<file path="src/rtl/btn_pkg.sv">
// Shared definitions for the button path: front-end debouncer and edge-pulse stage.
package btn_pkg;

    localparam int MS_PER_S  = 1000;
    localparam int DB_MS_DEF = 20;

    // Bits needed to hold values 0..v-1; constant-folded at elaboration.
    function automatic int clog2(input int v);
        int r;
        r = 0;
        for (int i = 0; i < 31; i++) begin
            if ((1 << i) < v) r = i + 1;
        end
        return r;
    endfunction

endpackage

</file>
<file path="src/rtl/btn_debounce_chan.sv">
// One button channel: two-flop synchroniser plus tick-driven debounce counter.
module btn_db_chan
    import btn_pkg::*;
#(
    parameter int DB_MS = DB_MS_DEF,
    parameter int DCW   = clog2(DB_MS + 1)
) (
    input  logic clk,
    input  logic rst,
    input  logic tick,
    input  logic raw,
    output logic db,
    output logic chg
);

    logic           s1_q, s2_q;
    logic           db_q, db_d;
    logic           chg_q, chg_d;
    logic [DCW-1:0] dcnt_q, dcnt_d;

    always_comb begin
        dcnt_d = dcnt_q;
        db_d   = db_q;
        chg_d  = 1'b0;
        if (tick) begin
            if (s2_q == db_q) begin
                // Agreement (including a bounce back) restarts the count.
                dcnt_d = '0;
            end else if (dcnt_q == DCW'(DB_MS - 1)) begin
                db_d   = s2_q;
                dcnt_d = '0;
                chg_d  = 1'b1;
            end else begin
                dcnt_d = dcnt_q + 1'b1;
            end
        end
    end

    always_ff @(posedge clk or posedge rst) begin
        if (rst) begin
            s1_q   <= 1'b0;
            s2_q   <= 1'b0;
            db_q   <= 1'b0;
            chg_q  <= 1'b0;
            dcnt_q <= '0;
        end else begin
            s1_q   <= raw;
            s2_q   <= s1_q;
            db_q   <= db_d;
            chg_q  <= chg_d;
            dcnt_q <= dcnt_d;
        end
    end

    assign db  = db_q;
    assign chg = chg_q;

endmodule

</file>
<file path="src/rtl/btn_debounce.sv">
// Button front end: 1 ms tick prescaler and N_BTN independent debounce channels.
module btn_debounce
    import btn_pkg::*;
#(
    parameter int F_CLK = 50_000_000,
    parameter int N_BTN = 4,
    parameter int DB_MS = DB_MS_DEF
) (
    input  logic             clk,
    input  logic             rst,
    input  logic [N_BTN-1:0] btn_raw,
    output logic             ce1ms,
    output logic [N_BTN-1:0] btn_db,
    output logic [N_BTN-1:0] btn_chg
);

    localparam int DIV = F_CLK / MS_PER_S;
    localparam int PW  = clog2(DIV);
    localparam int DCW = clog2(DB_MS + 1);

    if ((F_CLK % MS_PER_S) != 0 || F_CLK < 2 * MS_PER_S ||
        DB_MS < 1 || DB_MS > 255 || N_BTN < 1 || N_BTN > 16) begin : g_param_err
        $error("btn_debounce: illegal parameter set");
    end

    logic [PW-1:0] cnt_q, cnt_d;
    logic          ce_q, ce_d;

    // Tick is registered off the terminal count so it is a clean one-clk pulse.
    always_comb begin
        cnt_d = (cnt_q == PW'(DIV - 1)) ? '0 : cnt_q + 1'b1;
        ce_d  = (cnt_q == PW'(DIV - 1));
    end

    always_ff @(posedge clk or posedge rst) begin
        if (rst) begin
            cnt_q <= '0;
            ce_q  <= 1'b0;
        end else begin
            cnt_q <= cnt_d;
            ce_q  <= ce_d;
        end
    end

    assign ce1ms = ce_q;

    for (genvar i = 0; i < N_BTN; i++) begin : g_chan
        btn_db_chan #(
            .DB_MS (DB_MS),
            .DCW   (DCW)
        ) u_chan (
            .clk  (clk),
            .rst  (rst),
            .tick (ce_q),
            .raw  (btn_raw[i]),
            .db   (btn_db[i]),
            .chg  (btn_chg[i])
        );
    end

endmodule
</file>
<file path="config.mk">
export PLATFORM = asap7
export DESIGN_NAME = btn_debounce
export DESIGN_NICKNAME = d
export VERILOG_FILES = /design/src/rtl/btn_pkg.sv /design/src/rtl/btn_debounce_chan.sv /design/src/rtl/btn_debounce.sv
export SDC_FILE = /design/constraint.sdc
export NUM_CORES = 1
export LEC_CHECK = 0
export BUFFER_PORTS_ARGS = -buffer_cell BUFx3_ASAP7_75t_R
export CAP_MARGIN = 20
export CELL_PAD_IN_SITES_DETAIL_PLACEMENT = 0
export CELL_PAD_IN_SITES_GLOBAL_PLACEMENT = 1
export CORE_MARGIN = 2
export CORE_UTILIZATION = 40
export CORNER = TC
export CTS_CLUSTER_DIAMETER = 8
export DETAILED_ROUTE_END_ITERATION = 10
export PLACE_DENSITY_LB_ADDON = 0.12
export SYNTH_ARGS = -nofsm -noshare
export SYNTH_HDL_FRONTEND = slang
export SYNTH_SLANG_ARGS = --single-unit
</file>
<file path="constraint.sdc">
# times in ps, capacitances in fF
create_clock -name clk -period 650 [get_ports clk]
set_clock_uncertainty 10 [all_clocks]
set_input_delay 65 -clock clk [delete_from_list [all_inputs] [get_ports clk]]
set_output_delay 65 -clock clk [all_outputs]
set_load 5 [all_outputs]
</file>
==> out/metrics.csv, run 1 <==
metric,value,unit
post-synthesis sequential area ratio,53.9,%
Die W,13.7,microns
Worst R2R Path Depth,4,
switching part of the total,31.9,%
Setup TNS,0,ps
Seq cells post-synth,53,
Avg WL per Cell,1.36,microns
Crit Path Max Fanout,24,
mean post-synth cell area,0.155,sq um
gr ovfl total,0,
Sink Count,53,
RSZ-0062 raised after global routing,false,
fraction of power consumed by sequential logic,55.1,%
Worst Hold Path Cells,2,
Die Area,186,sq um
ys async rst share,100,%
Placed Instances,363,
gpl congestion,0.501,
Clock power frac,38.3,%
IO Port Bufs,14,
Worst Setup Start Kind,flop,
Reg area,20.1,sq um
critical path capture point,ce1ms,
R2R Setup Slk,304,ps
max-slew violations,0,
Core Region,90.3,sq um
total I/O pin count,15,
Nets,312,
VDD IR-drop max,871,uV
PD cells,2450,mW/mm^2
initial core utilization,41.3,%
via count of the first global-routing pass,2057,
Ant. Diodes,0,
CTS tree,built,
fin crit share,63.1,%
minimum clock period,410,ps
Synth Flop Type,DFFASRHQNx1,
Vias,2151,
DR vias/cell,5.71,
DR iter-0 viols,49,
worst slew pin tran,226,ps
post-synth cell types,25,
# H-tree levels,2,
final setup fails,0,
root buf cell,BUFx2,
critical path required time,575,ps
combinational group share of total power,6.6,%
Hold WS,4.92,ps
Final ANT Viol Nets,0,
cts repair resizes,0,
"Reg clk slew, reported paths",44,ps
largest net degree at the start of global routing,54,
Reg-to-Reg End,g_chan[2].u_chan.db$_DFFE_PP0P_,
Lkg Pwr,29.6,nW
synthesis-to-layout area growth,14.7,%
fmax,2440,MHz
post-DP HPWL,362,microns
Layout Cells excl Fill,377,
relative slew slack,29.5,%
Finished Cell Area,42.8,sq um
Gate Count Post-Synth,241,
YS warnings,1,
"Hold Vio Cnt, Final",0,
Crit Path Category,reg2out,
hold crit path type,in2reg,
Mapped Area,37.3,sq um
dpl cell area,41.7,sq um
multi-input logic area,14.3,sq um
Power Internal,0.0714,mW
Worst R2R Start,ce1ms$_DFF_PP0_,
cts hold-fix bufs,4,
status,"complete, no violations",
Global Route Usage Sum,3.63,%
Post-Route WL,512,microns
share of post-route cells with drive strength above 1,26.4,%
Detailed Routing Iterations Pass 1,3,
Clock Tree Buf Depth,2,
DRC viols,0,
row count,35,
first-pass GRT wire length,890,microns
Pwr Total,0.105,mW
postcts setup bufs,0,
Die Y,13.7,microns
Max-cap violations,0,
Worst-Skew Late Latency,57,ps
# fillers,489,
Worst Setup SP,ce1ms$_DFF_PP0_,
WP data arrival,335,ps
P_sw,0.0334,mW
crit end category,output pin,
CTS Buf Count,5,
[cells in the final DEF, fill, tap and decap left out, types with 4 or more instances in the layout]
cell type     n
OAI21x1       8
XNOR2x2      13
AND3x1        8
BUFx3        14
XOR2x2        7
DFFASRHQNx1  53
OR4x1        10
BUFx2        14
OR3x1         8
OA211x2       5
OR2x2         4
TIEHIx1      53
OA21x2        6
AO32x1        5
AO21x1       14
INVx1        38
AND2x2       14
NOR2x1       12
AOI21x1       6
NAND2x1       5
[flip-flops by register name, summed over array words and instances, names as in the netlist]
register and flops:
g_chan.u_chan.s1_q 4, ce1ms 1, g_chan.u_chan.s2_q 4, g_chan.u_chan.chg 4, cnt_q 16, g_chan.u_chan.dcnt_q 20, g_chan.u_chan.db 4
[how the worst min path moves through the flow]
| stage | to | startpoint |
|---|---|---|
| floorplan | g_chan[0].u_chan.s2_q$_DFF_PP0_ | g_chan[0].u_chan.s1_q$_DFF_PP0_ |
| global placement | g_chan[3].u_chan.s2_q$_DFF_PP0_ | g_chan[3].u_chan.s1_q$_DFF_PP0_ |
| detailed placement | g_chan[1].u_chan.s2_q$_DFF_PP0_ | g_chan[1].u_chan.s1_q$_DFF_PP0_ |
| CTS | g_chan[3].u_chan.s1_q$_DFF_PP0_ | btn_raw[3] |
| global route | g_chan[0].u_chan.s1_q$_DFF_PP0_ | btn_raw[0] |
| finish | g_chan[0].u_chan.s1_q$_DFF_PP0_ | btn_raw[0] |
[Yosys cell counts (3+ instances only)]
master,n,area [sq um]
AOI21x1,6,0.700
AND2x2,14,1.22
DFFASRHQNx1,53,20.1
INVx1,39,1.71
XOR2x2,7,1.12
AND4x1,3,0.306
NOR2x1,12,1.05
OAI21x1,8,0.933
AO32x1,5,0.583
AND3x1,8,0.700
NAND2x1,5,0.437
OR2x2,4,0.350
OA21x2,6,0.612
OR5x1,3,0.350
OA211x2,5,0.583
OR3x1,8,0.700
BUFx2,13,0.948
AO21x1,14,1.22
XNOR2x2,13,2.08
OR4x1,10,1.02
[metal layers]
metal / vias up / GRT usage (%) / routed length (microns)
M1: 860 / - / -
M2: 1227 / 7.27 / 208
M3: 47 / 7.81 / 266
M4: 17 / 1.23 / 18
M5: 0 / 1.26 / 19
M6: 0 / 0 / 0
M7: - / 0 / 0
[area by class of cell]
cell class                      count  area share [%]
Sequential cell                    53            47.0
Multi-Input combinational cell    134            33.5
Tie cell                           53            5.42
Tap cell                           70            4.77
Inverter                           39            4.02
Timing Repair Buffer               20            3.89
Clock buffer                        8            1.36
[worst max-delay path, cell delays in order (launching register included)]
cell	delay [ps]
DFFASRHQNx1	134
INVx1	95
BUFx3	48
[cell families after synthesis]
| logic type | Yosys count | share of synthesized area [%] |
|---|---|---|
| buf+inv | 53 | 7.51 |
| simple gates | 69 | 17.1 |
| xor+xnor | 20 | 8.60 |
| flops | 53 | 53.9 |
| other cells | 1 | 0.117 |
| compound gates | 45 | 12.8 |
[power by group through the flow]
| stage | Clock [mW] | Combinational (mW) | Sequential, mW |
|---|---|---|---|
| finish | 0.0402 | 0.00688 | 0.0578 |
| detailed placement | 0 | 0.00631 | 0.0601 |
| floorplan | 0 | 0.00503 | 0.0600 |
| global route | 0.0447 | 0.00752 | 0.0578 |
| CTS | 0.0420 | 0.00672 | 0.0578 |
| global placement | 0 | 0.00628 | 0.0600 |
[per-stage QoR]
stage | setup slack (ps) | util [%]
after floorplan | 361 | -
after global placement | 308 | 46.2
after detailed placement | 305 | 46.2
after CTS | 234 | 47.2
after global routing | 217 | 47.3
final | 240 | 47.3
No activity file was read; power rests on OpenSTA's default activity.
==> run 2: changes to the inputs <==
Clock period 650 ps to 370 ps, I/O delays scaled along.
==> run 2 against run 1 <==
  * First-iteration DRC count shrank 6.1%
  * Via count grew 1.5%
  * Critical path depth grew 2
  * Final area grew 1.3%
  * Clock power grew 87%
  * Utilization grew 0.61 points
  * Sequential share of layout area shrank 0.60 points
  * Non-clock buffer count grew 7
  * Routed wire length grew 3.7%
  * Register-to-register slack lost 240 ps
  * Critical path type is now reg2reg
  * Largest power group unchanged
==> out/metrics.csv, run 2 (synthesis results as in run 1) <==
metric,value,unit
Hold EP,g_chan[3].u_chan.s1_q$_DFF_PP0_,
most frequent cells in the layout,"53 x DFFASRHQNx1, 53 x TIEHIx1, 38 x INVx1, 18 x BUFx2, 15 x BUFx3",
crit-path cells,"OR4x1, OR3x1, OR3x1, XOR2x2",
Worst Setup Start Kind,flop,
Crit path largest cell delay,85,ps
Sink Count,53,
postcts setup bufs,0,
cts repair resizes,0,
Vias,2183,
Avg WL per Cell,1.39,microns
"Reg clk slew, reported paths",46,ps
cts hold-fix bufs,12,
Worst-Skew Late Latency,57,ps
hold crit path type,in2reg,
max-slew violations,0,
Worst Hold Path Cells,4,
critical path required time,401,ps
Die Y,13.7,microns
Die W,13.7,microns
CTS tree,built,
Setup TNS,0,ps
initial core utilization,41.3,%
DR iter-0 viols,46,
worst slew pin tran,224,ps
VDD IR-drop max,1520,uV
Global Route Usage Sum,3.70,%
R2R Setup Slk,61,ps
CTS Buf Count,5,
PD cells,4380,mW/mm^2
# H-tree levels,2,
Core Region,90.3,sq um
RSZ-0062 raised after global routing,false,
Ant. Diodes,0,
number of flip-flops in the largest register,20,
Pwr Total,0.190,mW
Lkg Pwr,30.3,nW
Crit Path Category,reg2reg,
Reg-to-Reg End,cnt_q[13]$_DFF_PP0_,
largest registers,"g_chan.u_chan.dcnt_q (20), cnt_q (16)",
final setup fails,0,
synthesis-to-layout area growth,16.2,%
Worst R2R Path Depth,4,
"CP delay by family, top",simple AND/OR/NAND/NOR gates,
DR vias/cell,5.70,
Detailed Routing Iterations Pass 1,2,
Post-Route WL,531,microns
status,"complete, no violations",
root buf cell,BUFx2,
via count of the first global-routing pass,2099,
IO Port Bufs,14,
hold path startpoint,btn_raw[3],
Final ANT Viol Nets,0,
Max-cap violations,0,
post-DP HPWL,374,microns
fmax,3230,MHz
Worst path most repeated cell,OR3x1,
Nets,319,
largest net degree at the start of global routing,54,
Die Area,186,sq um
Crit Path Max Fanout,7,
slowest CP cell,DFFASRHQNx1,
crit end category,flop,
Worst R2R Start,cnt_q[0]$_DFF_PP0_,
fin crit share,83.6,%
Hold WS,10.8,ps
Clock Tree Buf Depth,2,
"Hold Vio Cnt, Final",0,
Buffers & Inverters on Critical Path,0,
gpl congestion,0.524,
DRC viols,0,
total I/O pin count,15,
WP data arrival,341,ps
minimum clock period,309,ps
relative slew slack,30.0,%
Top reg by flops,g_chan.u_chan.dcnt_q,
share of post-route cells with drive strength above 1,27.8,%
row count,35,
first-pass GRT wire length,923,microns
gr ovfl total,0,
[run 2: through the flow]
| stage | area [sq um] | std cells | worst slack [ps] | util, % |
|---|---|---|---|---|
| 2_1_floorplan | 39.6 | 293 | 81.2 | - |
| 3_3_place_gp | 41.8 | 364 | 72.4 | 46.3 |
| 3_5_place_dp | 41.8 | 364 | 69.4 | 46.3 |
| 4_1_cts | 43.3 | 383 | 61.7 | 48.0 |
| 5_1_grt | 43.3 | 383 | 52.9 | 48.0 |
| 6_report | 43.3 | 383 | 60.7 | 48.0 |
[run 2: cell type report]
| type | instances | area [sq um] |
|---|---|---|
| clock buffers | 7 | 0.612 |
| fillers | 483 | 47.0 |
| inverters | 39 | 1.72 |
| multi-input cells | 134 | 14.3 |
| flip-flops and latches | 53 | 20.1 |
| well taps | 70 | 2.04 |
| tie cells | 53 | 2.32 |
| repair buffers | 27 | 2.19 |
[run 2: layer usage]
| layer | wire length (microns) | vias to the layer above | track usage (%) |
|---|---|---|---|
| M7 | 0 | - | 0 |
| M5 | 14 | 0 | 1.09 |
| M6 | 0 | 0 | 0 |
| M3 | 275 | 50 | 7.63 |
| M1 | - | 873 | - |
| M4 | 17 | 19 | 1.10 |
| M2 | 224 | 1241 | 8.17 |
[run 2: power breakdown]
group / total, mW / internal (mW) / switching (mW)
combinational: 0.0131 / 0.00391 / 0.00921
clock: 0.0752 / 0.0256 / 0.0496
sequential: 0.102 / 0.101 / 0.000912
[run 2: worst max path at each step]
stage	start	endpoint	slack, ps	depth (start not counted)
floorplan	cnt_q[0]$_DFF_PP0_	cnt_q[13]$_DFF_PP0_	81	6
global placement	cnt_q[0]$_DFF_PP0_	cnt_q[13]$_DFF_PP0_	72	4
detailed placement	cnt_q[0]$_DFF_PP0_	cnt_q[13]$_DFF_PP0_	69	4
CTS	cnt_q[0]$_DFF_PP0_	cnt_q[13]$_DFF_PP0_	62	4
global route	cnt_q[0]$_DFF_PP0_	cnt_q[13]$_DFF_PP0_	53	4
finish	cnt_q[0]$_DFF_PP0_	cnt_q[13]$_DFF_PP0_	61	4
[run 2: worst min-delay path, delay by kind of cell]
kind / cells / cell delay, ps
buffers and inverters: 4 / 64
==> run 3: changes to the inputs <==
Settings changed: ABC_AREA from default to 1.
Clock period 370 ps to 310 ps, I/O delays scaled along.
==> run 3 against run 2 <==
  * Via count rose by 18%
  * Sequential power rose by 19%
  * Power rose by 23%
  * Clock power rose by 26%
  * Non-clock buffer count rose by 7
==> out/metrics.csv, run 3 <==
metric,value,unit
Vias,2578,
post-DP HPWL,463,microns
share of post-route cells with drive strength above 1,26.1,%
Synth Flop Type,DFFASRHQNx1,
relative slew slack,52.7,%
ys async rst share,100,%
Lkg Pwr,36.3,nW
Worst-Skew Late Latency,59,ps
Reg area,20.1,sq um
CTS tree,built,
crit-path cells,"INVx4, BUFx3",
Avg WL per Cell,1.38,microns
# H-tree levels,2,
via count of the first global-routing pass,2497,
compound-cell area share of the yosys netlist,11.9,%
XOR/XNOR Fraction of Synth Area,6.06,%
Final Util,47.9,%
largest net degree at the start of global routing,35,
"Hold Vio Cnt, Final",0,
worst slew pin tran,151,ps
# fillers,558,
gr ovfl total,0,
crit end category,output pin,
Die W,14.7,microns
multi-input logic area,21.6,sq um
post-synth cell types,34,
Mapped Area,45.5,sq um
DR vias/cell,5.57,
"top cells by area, synth","DFFASRHQNx1 44%, NAND2x1 6.5%, NOR2x1 5.4%, AOI21x1 4.6%, XOR2x2 4.6%",
Crit path largest cell delay,86,ps
DRC viols,0,
total I/O pin count,15,
Crit Path Category,reg2out,
Ant. Diodes,0,
Detailed Routing Iterations Pass 1,3,
Global Route Usage Sum,3.88,%
IO Port Bufs,14,
Gate Count Post-Synth,309,
cts repair resizes,0,
simple-gate share of the synthesized area,29.5,%
gpl congestion,0.521,
"count leader, synth",DFFASRHQNx1,
Worst R2R Start,cnt_q[5]$_DFF_PP0_,
mean post-synth cell area,0.147,sq um
YS warnings,1,
minimum clock period,263,ps
Final ANT Viol Nets,0,
largest area contributor in the synthesized netlist,DFFASRHQNx1,
Sink Count,53,
fmax,3800,MHz
"Reg clk slew, reported paths",46,ps
most frequent cells in the layout,"53 x DFFASRHQNx1, 53 x TIEHIx1, 44 x INVx1, 34 x NAND2x1, 28 x NOR2x1",
largest registers,"g_chan.u_chan.dcnt_q (20), cnt_q (16)",
root buf cell,BUFx2,
Post-Route WL,640,microns
Seq cells post-synth,53,
Synth top cells by count,"53 x DFFASRHQNx1, 45 x INVx1, 34 x NAND2x1",
PD cells,4480,mW/mm^2
number of flip-flops in the largest register,20,
Die Area,215,sq um
Clock Tree Buf Depth,2,
Worst Setup Start Kind,flop,
DR iter-0 viols,62,
max-slew violations,0,
CTS Buf Count,5,
largest family of logic cells by synthesized area,simple AND/OR/NAND/NOR gates,
area fraction of the dominant cell type after synthesis,44.2,%
Crit Path Max Fanout,17,
critical path required time,269,ps
initial core utilization,41.9,%
first-pass GRT wire length,1110,microns
final setup fails,0,
Max-cap violations,0,
slowest CP cell,DFFASRHQNx1,
row count,38,
post-synthesis sequential area ratio,44.2,%
Setup TNS,0,ps
synthesis-to-layout area growth,14.4,%
Adder-Cell Fraction of Synth Area,0,%
Nets,392,
RSZ-0062 raised after global routing,false,
Worst Setup SP,ce1ms$_DFF_PP0_,
WP data arrival,222,ps
Top reg by flops,g_chan.u_chan.dcnt_q,
Core Region,109,sq um
fin crit share,84.9,%
hold crit path type,in2async,
status,"complete, no violations",
VDD IR-drop max,2030,uV
Die Y,14.7,microns
==> run 3: cell count changes after synthesis, sizes merged, moves of 6 or more <==
cell / before / now
OAI21: 8 / 14
OR4: 10 / 3
NOR3: 0 / 6
AOI21: 6 / 18
AO21: 14 / 5
NAND2: 5 / 39
INV: 39 / 50
NAND3: 0 / 9
XNOR2: 13 / 3
NOR2: 12 / 41
OR3: 9 / 3
XOR2: 7 / 14
==> run 3: per-layer routing <==
metal / routed length, microns / global-route usage [%]
M7: 0 / 0
M6: 0 / 0
M5: 16 / 1.26
M4: 25 / 1.29
M3: 333 / 7.77
M2: 265 / 8.62
==> run 3: timing repair <==
action,4_1_cts,5_1_grt
endpoints found under the setup margin,0,1
hold endpoints to repair,37,1
hold buffers,16,1
setup buffers,0,1
==> run 3: cell families (layout without fill, tap and decap cells) <==
group / count (synthesis) / in the layout
AND/OR/NAND/NOR: 125 / 125
buffers and inverters: 66 / 92
flip-flops: 53 / 53
AO/OA/AOI/OAI: 47 / 47
XOR/XNOR: 17 / 17
other: 1 / 53
==> run 3: final cells by class <==
cell class	count	share of cell area, %
Tie cell	53	4.46
Tap cell	76	4.26
Clock buffer	7	1.18
Inverter	50	4.46
Multi-Input combinational cell	189	41.4
Sequential cell	53	38.6
Timing Repair Buffer	34	5.46
Clock inverter	1	0.140
==> run 3: worst paths after layout <==
| kind | to | slack [ps] | cells past startpoint |
|---|---|---|---|
| hold / removal | g_chan[1].u_chan.dcnt_q[2]$_DFFE_PP0P_ | 5 | 3 |
| hold reg to reg | g_chan[2].u_chan.s2_q$_DFF_PP0_ | 34 | 1 |
| max in group asynchronous | g_chan[2].u_chan.dcnt_q[4]$_DFFE_PP0P_ | 194 | 4 |
| setup reg to reg | cnt_q[9]$_DFF_PP0_ | 62 | 6 |
| setup / recovery | ce1ms | 47 | 2 |
| min in group clk | g_chan[0].u_chan.s1_q$_DFF_PP0_ | 20 | 5 |
==> run 3: per-stage QoR <==
step	hold slack [ps]	total power, mW	area (sq um)	setup slack (ps)	std cells
after detailed placement	25.1	0.140	50.0	57.8	437
final	4.98	0.233	52.0	46.7	463
after CTS	1.06	0.238	51.9	9.77	461
after global placement	25.0	0.140	50.0	60.1	437
after global routing	3.31	0.245	52.0	33.6	463
after floorplan	10.6	0.136	47.8	89.6	361
==> run 3: worst max-delay path, delay by kind of cell (launching register included) <==
kind	cells	cell delay, ps
DFF	1	86
buffers and inverters	2	73
==> run 3: where the power goes <==
part           switching [mW]  internal (mW)
registers            0.000815          0.120
clock network          0.0630         0.0318
logic                  0.0119        0.00557
total                  0.0757          0.157
